<file path="src/rtl/vga_fifo_reader.sv">
// VGA timing generator that drains the display frame FIFO: one word per PIX_REP-pixel
// group during active video, with every output delayed by exactly one pixel tick.
module vga_fifo_reader #(
  parameter int H_ACTIVE = 640,
  parameter int H_FP     = 16,
  parameter int H_SYNC   = 96,
  parameter int H_BP     = 48,
  parameter int V_ACTIVE = 480,
  parameter int V_FP     = 10,
  parameter int V_SYNC   = 2,
  parameter int V_BP     = 33,
  parameter int PIX_REP  = 8
) (
  input  logic        clk,
  input  logic        rst,
  input  logic        pix_en,
  input  logic        fifo_empty,
  input  logic [24:0] fifo_dout,
  output logic        fifo_ren,
  output logic        hsync,
  output logic        vsync,
  output logic        de,
  output logic [7:0]  red,
  output logic [7:0]  green,
  output logic [7:0]  blue,
  output logic        frame_start,
  output logic        underflow
);

  localparam int H_TOTAL = H_ACTIVE + H_FP + H_SYNC + H_BP;
  localparam int V_TOTAL = V_ACTIVE + V_FP + V_SYNC + V_BP;
  localparam logic [9:0] H_LAST   = 10'(H_TOTAL - 1);
  localparam logic [9:0] V_LAST   = 10'(V_TOTAL - 1);
  localparam logic [9:0] H_ACT    = 10'(H_ACTIVE);
  localparam logic [9:0] V_ACT    = 10'(V_ACTIVE);
  localparam logic [9:0] HS_BEG   = 10'(H_ACTIVE + H_FP);
  localparam logic [9:0] HS_END   = 10'(H_ACTIVE + H_FP + H_SYNC);
  localparam logic [9:0] VS_BEG   = 10'(V_ACTIVE + V_FP);
  localparam logic [9:0] VS_END   = 10'(V_ACTIVE + V_FP + V_SYNC);
  localparam logic [9:0] GRP_MASK = 10'(PIX_REP - 1);

  typedef enum logic {IDLE, RUN} state_e;

  state_e      state_q, state_d;
  logic [9:0]  hCnt_q, hCnt_d, vCnt_q, vCnt_d;
  logic        tick, fetch;
  logic        curActive, curHsync, curVsync, curFirst;
  logic        prevActive_q, prevHsync_q, prevVsync_q, prevFirst_q;
  logic        renDly_q, blank_q;
  logic [23:0] hold_q, rgb_q;
  logic        de_q, hsync_q, vsync_q, frameStart_q, underflow_q;
  logic        unusedDout;

  assign unusedDout = fifo_dout[24];

  always_ff @(posedge clk) begin
    if (rst) state_q <= IDLE;
    else     state_q <= state_d;
  end

  always_comb begin
    state_d = state_q;
    if (state_q == IDLE && pix_en && !fifo_empty) state_d = RUN;
  end

  // The tick that leaves IDLE is already pixel (0,0), so it advances counters and fetches.
  always_comb begin
    tick     = pix_en && (state_q == RUN || !fifo_empty);
    fetch    = tick && curActive && ((hCnt_q & GRP_MASK) == 10'd0);
    fifo_ren = fetch && !fifo_empty && !rst;
  end

  always_comb begin
    curActive = (hCnt_q < H_ACT) && (vCnt_q < V_ACT);
    curHsync  = !((hCnt_q >= HS_BEG) && (hCnt_q < HS_END));
    curVsync  = !((vCnt_q >= VS_BEG) && (vCnt_q < VS_END));
    curFirst  = (hCnt_q == 10'd0) && (vCnt_q == 10'd0);
  end

  always_comb begin
    hCnt_d = hCnt_q;
    vCnt_d = vCnt_q;
    if (tick) begin
      if (hCnt_q == H_LAST) begin
        hCnt_d = 10'd0;
        vCnt_d = (vCnt_q == V_LAST) ? 10'd0 : vCnt_q + 10'd1;
      end else begin
        hCnt_d = hCnt_q + 10'd1;
      end
    end
  end

  // blank_q switches on the fetch tick while hold_q lands a clk later; both are read
  // only on the following tick, so the previous group's last pixel is never disturbed.
  always_ff @(posedge clk) begin
    if (rst) begin
      hCnt_q       <= 10'd0;
      vCnt_q       <= 10'd0;
      prevActive_q <= 1'b0;
      prevHsync_q  <= 1'b1;
      prevVsync_q  <= 1'b1;
      prevFirst_q  <= 1'b0;
      renDly_q     <= 1'b0;
      blank_q      <= 1'b0;
      hold_q       <= 24'd0;
      rgb_q        <= 24'd0;
      de_q         <= 1'b0;
      hsync_q      <= 1'b1;
      vsync_q      <= 1'b1;
      frameStart_q <= 1'b0;
      underflow_q  <= 1'b0;
    end else begin
      hCnt_q       <= hCnt_d;
      vCnt_q       <= vCnt_d;
      renDly_q     <= fifo_ren;
      frameStart_q <= 1'b0;
      if (renDly_q) hold_q <= fifo_dout[23:0];
      if (tick) begin
        prevActive_q <= curActive;
        prevHsync_q  <= curHsync;
        prevVsync_q  <= curVsync;
        prevFirst_q  <= curFirst;
        de_q         <= prevActive_q;
        hsync_q      <= prevHsync_q;
        vsync_q      <= prevVsync_q;
        rgb_q        <= (prevActive_q && !blank_q) ? hold_q : 24'd0;
        frameStart_q <= prevFirst_q;
        if (fetch) begin
          blank_q <= fifo_empty;
          if (fifo_empty) underflow_q <= 1'b1;
        end
      end
    end
  end

  assign de          = de_q;
  assign hsync       = hsync_q;
  assign vsync       = vsync_q;
  assign red         = rgb_q[23:16];
  assign green       = rgb_q[15:8];
  assign blue        = rgb_q[7:0];
  assign frame_start = frameStart_q;
  assign underflow   = underflow_q;

endmodule

</file>
<file path="config.mk">
export PLATFORM = ihp-sg13g2
export DESIGN_NAME = vga_fifo_reader
export DESIGN_NICKNAME = d
export VERILOG_FILES = /design/src/rtl/vga_fifo_reader.sv
export SDC_FILE = /design/constraint.sdc
export NUM_CORES = 1
export LEC_CHECK = 0
export BUFFER_PORTS_ARGS = -buffer_cell sg13g2_buf_2
export CAP_MARGIN = 10
export CELL_PAD_IN_SITES_DETAIL_PLACEMENT = 0
export CELL_PAD_IN_SITES_GLOBAL_PLACEMENT = 1
export CORE_MARGIN = 24
export CORE_UTILIZATION = 35
export DETAILED_ROUTE_END_ITERATION = 10
export PLACE_DENSITY = 0.71
export SETUP_SLACK_MARGIN = 0.02
export SYNTH_ARGS = -nofsm -noshare
export SYNTH_HDL_FRONTEND = slang
export SYNTH_SLANG_ARGS = --single-unit
</file>
<file path="constraint.sdc">
create_clock -name clk -period 1.5 [get_ports clk]
set_input_delay 0.15 -clock clk [delete_from_list [all_inputs] [get_ports clk]]
set_output_delay 0.15 -clock clk [all_outputs]
set_load 0.01 [all_outputs]
</file>
* After elaboration in Yosys (flattened, before gate mapping)
Index checks and enable logic that the tools add are counted.
W data, S select, Z words.
** Storage, ports and cells
- Flip-flop bits (word level) :: 80
- Output and inout bits :: 30
** Cells by class
- $add $sub $neg :: 2
- $lt $le $gt $ge :: 6
- Equality and inequality tests :: 2
- Muxes and demuxes :: 3
- Bitwise operators :: 2
- Reductions and logical operators :: 25
** Operator list (number)
- $logic_not A10 Y1 :: 3
- $mux W24 :: 1
- $add A10 B1 Y10 const B :: 2
- $eq A10 B10 Y1 const B :: 2
- $lt A10 B10 Y1 const B :: 2
- $lt A10 B9 Y1 const B :: 2
- $mux W10 :: 2
- $logic_and A1 B1 Y1 :: 12
- $ge A10 B10 Y1 const B :: 1
- $ge A10 B9 Y1 const B :: 1
- $logic_not A1 Y1 :: 5
- $reduce_and A2 Y1 :: 2
- $reduce_and A3 Y1 :: 1
- $not A1 Y1 :: 2
- $reduce_or A2 Y1 :: 1
- $logic_or A1 B1 Y1 :: 1

* Depth between registers and ports, before layout
Gate-level depths: netlist of the first run.
- Depth in word-level cells :: 7
- Depth in mapped cells :: 6
- Gate-level depth less buffers :: 4

* Worst setup path before layout of the first run
Ideal clock, no wire load.
- Kind :: register to register
- Start :: reg hCnt_q[1]
- End :: reg vCnt_q[5]
- Arrival time :: 0.992 ns
- Data required time :: 1.378 ns
- Slack :: 0.386 ns
- Stages on the path, launching flop included :: 6
- Clock period less this slack :: 1.114 ns
- Path through :: dfrbpq_1 -> and4_2 -> nand4_1 -> buf_4 -> nor3_2 -> mux2_1
** Between the ends
- Longest elaborated chain between the ends :: 2
** RTL lines
- start: declaration :: RTL line 45 : logic [9:0] hCnt_q, hCnt_d, vCnt_q, vCnt_d;
- start signal: assignment :: RTL line 113 : hCnt_q <= hCnt_d;
- $eq A10 B10 Y1 :: RTL line 84 : if (hCnt_q == H_LAST) begin
- $reduce_and A2 Y1 (no source line)
- end signal: assignment :: RTL line 114 : vCnt_q <= vCnt_d;
- end: declaration :: RTL line 45
No other way between the ends.
A chain may end at the register's enable or synchronous reset.

* Worst setup path in the final report of the first run
- Start :: reg hCnt_q[7]
- End :: out fifo_ren
** Between the ends
- Longest elaborated chain between the ends :: 6
** RTL lines
- $lt A10 B10 Y1 :: RTL line 74 : curActive = (hCnt_q < H_ACT) && (vCnt_q < V_ACT);
- $logic_and A1 B1 Y1 :: RTL line 74
- $logic_and A1 B1 Y1 (2 in series) :: RTL line 69 : fetch = tick && curActive && ((hCnt_q & GRP_MASK) == 10'd0);
- $logic_and A1 B1 Y1 (2 in series) :: RTL line 70 : fifo_ren = fetch && !fifo_empty && !rst;
- end: declaration :: RTL line 19 : output logic fifo_ren,
No other way between the ends.

==> metrics.csv, run 1 <==
metric;value;unit
outcome;finished, violations left;
violations;max-fanout violations;
synth_seq_cells;80;
initial_core_util;35.92;%
io_pins;59;
path_class;register to output port;
core;18880;um^2
grt_pass1_vias;3242;
synth_top_area_share;57.81;%
fin_tns_setup;0;ns
crit_required;1.35;ns
num-fill-cells;1130;
max-clock-path-buffers;2;
vdd_drop_max;19.89;mV
dp_hpwl;9.743;mm
dieArea;35040;um^2
final_area;8682;um^2
antenna_found_initial;0;
cts_tree;built;
max-cap-violations;0;
drtIter0Drc;191;
grt_overflow;0;
layout.nets;582;
rr_endpoint;vCnt_q[5]$_SDFFE_PP0P_;
ys_seq_area_share;57.81;%
placed_area;7925;um^2
grt_first_pass_wirelength;20.27;mm
yosys_warnings;1;
ctsHoldBuffers;0;
cts_sinks;80;
synthMostInstantiatedCell;dfrbpq_1;
hp-class;primary input to register;
period_needed;1.331;ns
worstMarginPinSlew;0.3252;ns
insertion_delay;0.29;ns
min_from;fifo_dout[2];
grt_max_degree;17;
power_density;620.3;nW/um^2
drv_slew;0;
vias_per_cell;5.421;
setup_viol;0;
htreeDepth;4;
rsz0062_at_grt;false;
synth_area_leaders;dfrbpq_1, nor2_1, a21oi_1, nand2_1, a22oi_1;
cts_resized;0;
routedWlPerCell;22.87;um
die_h;187.2;um
port_buffers;57;
vias;2987;
finalHoldViolations;0;
cts-root-buf;buf_8;
cp.arrival;1.18;ns
ff2ff_path_depth;5;
synth_top_area_cell;dfrbpq_1;
wl;12.60;mm
firstDrtPassIters;4;
period_share;88.74;%
fmax;751.3;MHz
synth_ff_type;dfrbpq_1;
crit_path_end_kind;output port;
syn-cell-area;6780;um^2
rows;36;
cp-start-kind;register;
skew;0.002438;ns
n_tap_cell;0;
ant_nets;0;
netlist_top_cells_count;dfrbpq_1, nor2_1, nand2_1, a21oi_1, nand2b_1;
gp_congestion;0.4840;
drc;0;
die_x;187.2;um
antenna_cells;0;
syn2layout_area_growth;28.04;%
maxSlewHeadroom;87.03;%
syn_avg_cell_area;17.70;um^2
drv_fanout;1;
path_max_fanout;7;
path_clk_slew;0.03;ns
drive_gt1_share;15.97;%
worstHoldPathCells;3;
r2r_setup_slack;0.21;ns
cts_buffers;17;
grt_usage;5.207;%
hold_end;hold_q[2]$_SDFFE_PP0P_;
synth_cell_type_count;34;
syn-instance-count;383;
cellLeakagePower;678.3;nW
r2r_start;hCnt_q[1]$_SDFFE_PP0P_;
final cells by class:
class	count	area [um^2]	share of cell area, %
Clock buffer	17	749.3	8.631
Inverter	10	54.43	0.6270
Multi-Input combinational cell	268	2567	29.57
Sequential cell	80	3919	45.14
Tie cell	80	580.6	6.688
Timing Repair Buffer	96	811.0	9.342
state kept, by name, summed over array words and instances (netlist names):
name,cells
blank_q,1
rgb_q,24
frame_start,1
state_q,1
prevHsync_q,1
vsync,1
underflow,1
vCnt_q,10
de,1
hold_q,24
hsync,1
prevFirst_q,1
prevVsync_q,1
prevActive_q,1
renDly_q,1
hCnt_q,10
worst max-delay path by stage:
stage / start / to / slack, ns / cells past startpoint
final: hCnt_q[7]$_SDFFE_PP0P_ / fifo_ren / 0.17 / 4
after global routing: hCnt_q[7]$_SDFFE_PP0P_ / fifo_ren / 0.05 / 4
after CTS: hCnt_q[7]$_SDFFE_PP0P_ / fifo_ren / 0.04 / 4
after detailed placement: hCnt_q[1]$_SDFFE_PP0P_ / vCnt_q[5]$_SDFFE_PP0P_ / 0.20 / 5
after global placement: hCnt_q[0]$_SDFFE_PP0P_ / vCnt_q[5]$_SDFFE_PP0P_ / 0.21 / 5
after floorplan: hCnt_q[1]$_SDFFE_PP0P_ / vCnt_q[5]$_SDFFE_PP0P_ / 0.39 / 5
cell families after synthesis:
kind of cell	Yosys count	share of synthesized area, %
compound gates	71	10.21
xor+xnor	6	1.285
buf+inv	34	4.229
flops	80	57.81
mux	6	1.606
other cells	1	0.1071
simple gates	185	24.76
metrics by stage:
step	std cells	hold WS [ns]	utilization (%)	setup slack [ns]	total power [mW]
floorplan	462	0.2558	-	0.3861	3.078
global placement	533	0.2806	41.98	0.2086	3.144
detailed placement	533	0.2874	41.98	0.2013	3.147
CTS	550	0.01852	45.95	0.04029	5.435
global route	551	0.01083	45.99	0.04577	5.547
finish	551	0.03617	45.99	0.1689	5.385
report_power, final:
group / total, mW / internal (mW) / switching (mW)
logic: 0.180 / 0.0673 / 0.113
clock network: 2.26 / 1.59 / 0.670
registers: 2.94 / 2.93 / 0.0157
total: 5.39 / 4.59 / 0.798
worst max-delay path, cell delays in order (launching register included):
cell and delay [ns]:
dfrbpq_1 0.23, or2_1 0.14, a221oi_1 0.21, and4_1 0.22, buf_2 0.09
timing repair:
action                                  in CTS  in global routing
setup buffers                                0                  1
endpoints found under the setup margin       0                  1
endpoints found under the hold margin        0                  0
cell usage in the layout (no fill, tap or decap), types with 10 or more instances in the layout:
cell type  netlist  routed
dfrbpq_1        80      80
nand2_1         41      41
nand3_1         18      18
nand2b_1        25      25
buf_16           0      16
tiehi            1      80
inv_1           10      10
buf_2            2      63
a21oi_1         33      33
o21ai_1         13      13
nor2b_1         11      11
nor2_1          45      45
a22oi_1         24      24
nand4_1         13      13
buf_1           17      33
routing by layer:
metal / up-vias / GRT usage, % / routed length, um
Metal1: 1648 / - / -
Metal2: 1305 / 13.41 / 6987
Metal3: 34 / 7.941 / 5444
Metal4: 0 / 0.1172 / 169
Metal5: - / 0 / 0
Note: power is estimated with default switching activity, not from simulation.
==> run 2: changes to the inputs <==
Settings changed: ABC_AREA from default to 1, PLACE_DENSITY 0.71 to 0.72.
==> run 2 against run 1 <==
Effect of this change: the flow still finishes with violations (max-fanout violations); wire length decreased by 4.4%; fmax increased by 1.1%; critical path depth increased by 2; via count decreased by 2.5%; worst setup slack improved by 0.015 ns; die area decreased by 3.5%; largest power group unchanged.
==> metrics.csv, run 2 <==
metric;value;unit
outcome;finished, violations left;
violations;max-fanout violations;
finalNonFillerCells;586;
crit_path_start;hCnt_q[8]$_SDFFE_PP0P_;
max_stage_delay;0.21;ns
syn2layout_area_growth;30.77;%
die_h;183.9;um
ys_seq_area_share;60.65;%
grt_pass1_vias;3181;
grt_max_degree;17;
crit_top_cell;nand2_1;
vias;2913;
cts_buffers;17;
layout.nets;617;
synth_top_area_share;60.65;%
io_pins;59;
rsz0062_at_grt;false;
gp_congestion;0.5122;
fmax;759.8;MHz
period_share;87.75;%
skew;0.002060;ns
routedWlPerCell;20.55;um
max-cap-violations;0;
cts_sinks;80;
cp_slowest_cell;dfrbpq_1;
maxSlewHeadroom;90.81;%
crit_required;1.35;ns
max-clock-path-buffers;2;
cts_tree;built;
final_area;8451;um^2
rr_endpoint;rgb_q[1]$_SDFFE_PP0P_;
insertion_delay;0.33;ns
netlist_top_cells_count;dfrbpq_1, inv_1, nor2_1, a21oi_1, o21ai_1;
grt_first_pass_wirelength;19.11;mm
synth_cell_type_count;25;
vdd_drop_max;17.06;mV
ant_nets;0;
initial_core_util;35.96;%
port_buffers;57;
ff2ff_path_depth;8;
synth_seq_cells;80;
cts-root-buf;buf_4;
cp_cell_sequence;nand2_1, nand2_1, nor3_2, nand2_1, nor3_1, buf_2;
cp-start-kind;register;
regArea;3919;um^2
n_tap_cell;0;
syn_avg_cell_area;16.36;um^2
cp-endpoint;fifo_ren;
dp.cells;543;
worstMarginPinSlew;0.2304;ns
grt_overflow;0;
path_clk_slew;0.03;ns
fin_tns_setup;0;ns
die_x;183.9;um
wl;12.05;mm
drc;0;
antenna_found_initial;0;
dieArea;33810;um^2
drv_slew;0;
path_class;register to output port;
path_max_fanout;5;
yosys_warnings;1;
vias_per_cell;4.971;
drtIter0Drc;84;
syn-cell-area;6463;um^2
dp_hpwl;9.465;mm
drv_fanout;1;
synth_top_area_cell;dfrbpq_1;
crit_path_end_kind;output port;
grt_usage;4.987;%
period_needed;1.316;ns
drive_gt1_share;14.51;%
synthMostInstantiatedCell;dfrbpq_1;
mostFrequentLayoutCells;dfrbpq_1, tiehi, buf_2, inv_1, nor2_1;
htreeDepth;4;
placed_area;7639;um^2
syn-instance-count;395;
power_density;533.6;nW/um^2
num-fill-cells;1090;
multi_input_area;2087;um^2
finalHoldViolations;0;
firstDrtPassIters;4;
rows;35;
cellLeakagePower;632.7;nW
r2r_start;state_q$_SDFFE_PP0P_;
setup_viol;0;
core;17970;um^2
hp-class;primary input to register;
r2r_setup_slack;0.32;ns
synth_ff_type;dfrbpq_1;
top_regs;hold_q: 24 flops, rgb_q: 24 flops;
synth_area_leaders;dfrbpq_1, nor2_1, a21oi_1, o21ai_1, inv_1;
cp.arrival;1.17;ns
worstHoldPathCells;2;
antenna_cells;0;
==> run 2: cells by family after synthesis <==
| logic type | synth area share [%] |
|---|---|
| buffers and inverters | 7.188 |
| DFF | 60.65 |
| AOI/OAI and AO/OA | 15.34 |
| other | 0.1123 |
| and+or+nand+nor | 16.71 |
==> run 2: where the power goes <==
part	switching [mW]	internal [mW]
Clock	0.541	0.803
Combinational	0.121	0.0949
Sequential	0.0164	2.93
Total	0.679	3.83
==> run 2: through the flow <==
stage | utilization, % | hold WS [ns] | setup slack [ns] | power, mW
floorplan | - | 0.2087 | 0.5573 | 3.080
global placement | 42.50 | 0.2709 | 0.3000 | 3.150
detailed placement | 42.50 | 0.2741 | 0.2842 | 3.154
CTS | 46.87 | 0.003372 | 0.05938 | 4.546
global route | 47.03 | 0.006238 | 0.02437 | 4.654
finish | 47.03 | 0.01651 | 0.1838 | 4.510
==> run 2: critical path, delay by kind of cell (launching register included) <==
| kind | cells | cell delay, ns |
|---|---|---|
| and+or+nand+nor | 5 | 0.52 |
| DFF | 1 | 0.21 |
| buffers and inverters | 1 | 0.11 |
==> run 2: per-layer routing <==
metal	up-vias	global-route usage, %	wire length (um)
Metal1	1674	-	-
Metal2	1219	11.89	6561
Metal3	20	8.419	5414
Metal4	0	0	69
Metal5	-	0	0
==> run 2: what timing repair did <==
action	4_1_cts	5_1_grt
setup buffers	0	2
endpoints found under the setup margin	0	1
hold buffers	24	0
resized for setup	0	2
hold endpoints to repair	24	0
==> run 2: cell type report <==
class / instances / share of cell area (%)
Multi-Input combinational cell: 237 / 24.69
Timing Repair Buffer: 114 / 13.61
Inverter: 58 / 3.821
Tie cell: 80 / 6.870
Clock buffer: 17 / 4.637
Sequential cell: 80 / 46.37
==> run 2: worst min path at each step <==
stage          slack, ns                     start                      to
2_1_floorplan       0.21                fifo_empty     renDly_q$_SDFF_PP0_
3_3_place_gp        0.27  prevFirst_q$_SDFFE_PP0P_  frame_start$_SDFF_PP0_
3_5_place_dp        0.27  prevFirst_q$_SDFFE_PP0P_  frame_start$_SDFF_PP0_
4_1_cts            0.003              fifo_dout[4]  hold_q[4]$_SDFFE_PP0P_
5_1_grt            0.006                fifo_empty     renDly_q$_SDFF_PP0_
6_report            0.02                fifo_empty     renDly_q$_SDFF_PP0_
==> run 3: changes to the inputs <==
Settings changed: CORE_ASPECT_RATIO from default to 0.6.
==> run 3 against run 2 <==
Effect of this change: the flow still finishes with violations (max-fanout violations); largest cell class unchanged; wire length rose by 3.5%; via count fell by 0.14%; global-route usage barely moved; die area rose by 1.3%; count of clock-buffer cells in the layout did not move; largest power group unchanged.
==> metrics.csv, run 3 (synthesis gave the netlist of run 2 again) <==
metric;value;unit
outcome;finished, violations left;
violations;max-fanout violations;
cp_cell_sequence;nand2_1, nand2_1, nor3_2, nand2_1, nor3_2, buf_2;
r2r_setup_slack;0.28;ns
grt_usage;4.988;%
htreeDepth;4;
r2r_start;state_q$_SDFFE_PP0P_;
rsz0062_at_grt;false;
grt_overflow;0;
firstDrtPassIters;4;
io_pins;59;
drv_slew;0;
hold_slack;0.02670;ns
cts_sinks;80;
fmax;771.1;MHz
drtIter0Drc;115;
crit_path_start;hCnt_q[8]$_SDFFE_PP0P_;
min_from;fifo_dout[23];
die_x;223.4;um
wl;12.46;mm
antenna_cells;0;
skew;0.002971;ns
power.total;5.395;mW
grt_use_metal4;0;%
crit_path_end_kind;output port;
gp_congestion;0.4849;
maxSlewHeadroom;91.88;%
period_share;86.46;%
initial_core_util;36.14;%
path_buf_inv;1;
rows;27;
fin_tns_setup;0;ns
hp-class;primary input to register;
crit_required;1.35;ns
worstMarginPinSlew;0.2036;ns
path_clk_slew;0.03;ns
n_tap_cell;0;
ant_nets;0;
core;17880;um^2
max-cap-violations;0;
cp.arrival;1.15;ns
antenna_found_initial;0;
use_metal2;11.41;%
grt_max_degree;17;
drv_fanout;1;
cts_buffers;17;
syn2layout_area_growth;30.24;%
vias_per_cell;5.185;
drc;0;
mostFrequentLayoutCells;dfrbpq_1, tiehi, buf_2, inv_1, nor2_1;
cts_tree;built;
dieArea;34240;um^2
routedWlPerCell;22.22;um
vias;2909;
cp-start-kind;register;
finalHoldViolations;0;
drive_gt1_share;15.33;%
top_regs;hold_q: 24 flops, rgb_q: 24 flops;
grt_pass1_vias;3125;
setup_viol;0;
path_class;register to output port;
dp_hpwl;9.892;mm
path_max_fanout;5;
vdd_drop_max;9.881;mV
num-fill-cells;1054;
die_h;153.3;um
grtUsagemetal3;8.802;%
cts-root-buf;buf_8;
period_needed;1.297;ns
max-clock-path-buffers;2;
max_stage_delay;0.21;ns
cellLeakagePower;634.9;nW
crit_top_cell;nand2_1;
cp_slowest_cell;dfrbpq_1;
critPathTopFamily;simple AND/OR/NAND/NOR gates;
grt_first_pass_wirelength;19.58;mm
port_buffers;57;
insertion_delay;0.29;ns
layout.nets;592;
busiest_layer;Metal2;
power_density;640.9;nW/um^2
[run 3: changes by cell type in the layout (fill, tap and decap cells not counted)]
cell,previous run,this run
dlygate4sd3_1,24,0
buf_16,0,16
buf_8,16,1
buf_2,58,57
buf_4,1,0
inv_1,56,55
inv_2,1,2
nor3_1,22,21
nor3_2,3,4
[run 3: cell type report]
cell class	count	area (um^2)	area share, %
flip-flops and latches	80	3919	46.56
multi-input cells	237	2094	24.88
clock buffers	17	749.3	8.903
repair buffers	89	749.3	8.903
tie cells	80	580.6	6.898
inverters	58	324.8	3.859
[run 3: path summary, 6_finish.rpt]
kind,depth (start not counted),to
worst max-delay path,6,fifo_ren
worst max register to register,8,rgb_q[14]$_SDFFE_PP0P_
worst min-delay path,3,hold_q[23]$_SDFFE_PP0P_
worst min register to register,2,frame_start$_SDFF_PP0_
[run 3: through the flow]
step	utilization, %	setup WS, ns	std cells	cell area [um^2]
final	47.07	0.2031	561	8417
after global routing	47.07	0.07712	561	8417
after CTS	46.87	0.06636	559	8381
after detailed placement	42.67	0.2340	542	7630
after global placement	42.67	0.2361	542	7630
after floorplan	-	0.5573	474	7036
[run 3: timing repair]
| item | CTS | global route |
|---|---|---|
| gates cloned | 0 | 0 |
| gates resized for setup | 1 | 3 |
| setup buffers | 0 | 2 |
| endpoints found under the setup margin | 1 | 1 |
| hold buffers | 0 | 0 |
| pin swaps | 0 | 1 |
[run 3: report_power, final]
part	internal, mW	switching (mW)	total (mW)
logic	0.0607	0.119	0.180
clock network	1.59	0.667	2.26
registers	2.94	0.0173	2.95
[run 3: worst reg2reg max path: stages (launching register included)]
cell,delay [ns]
dfrbpq_1,0.18
inv_2,0.04
a21oi_2,0.13
buf_1,0.10
nand2_1,0.07
nor2_2,0.18
buf_1,0.23
a22oi_1,0.09
nor2_1,0.07
[run 3: metal layers]
layer / routed length (um) / share of wire [%]
Metal5: 0 / 0
Metal4: 73 / 0.59
Metal3: 6088 / 49
Metal2: 6300 / 51
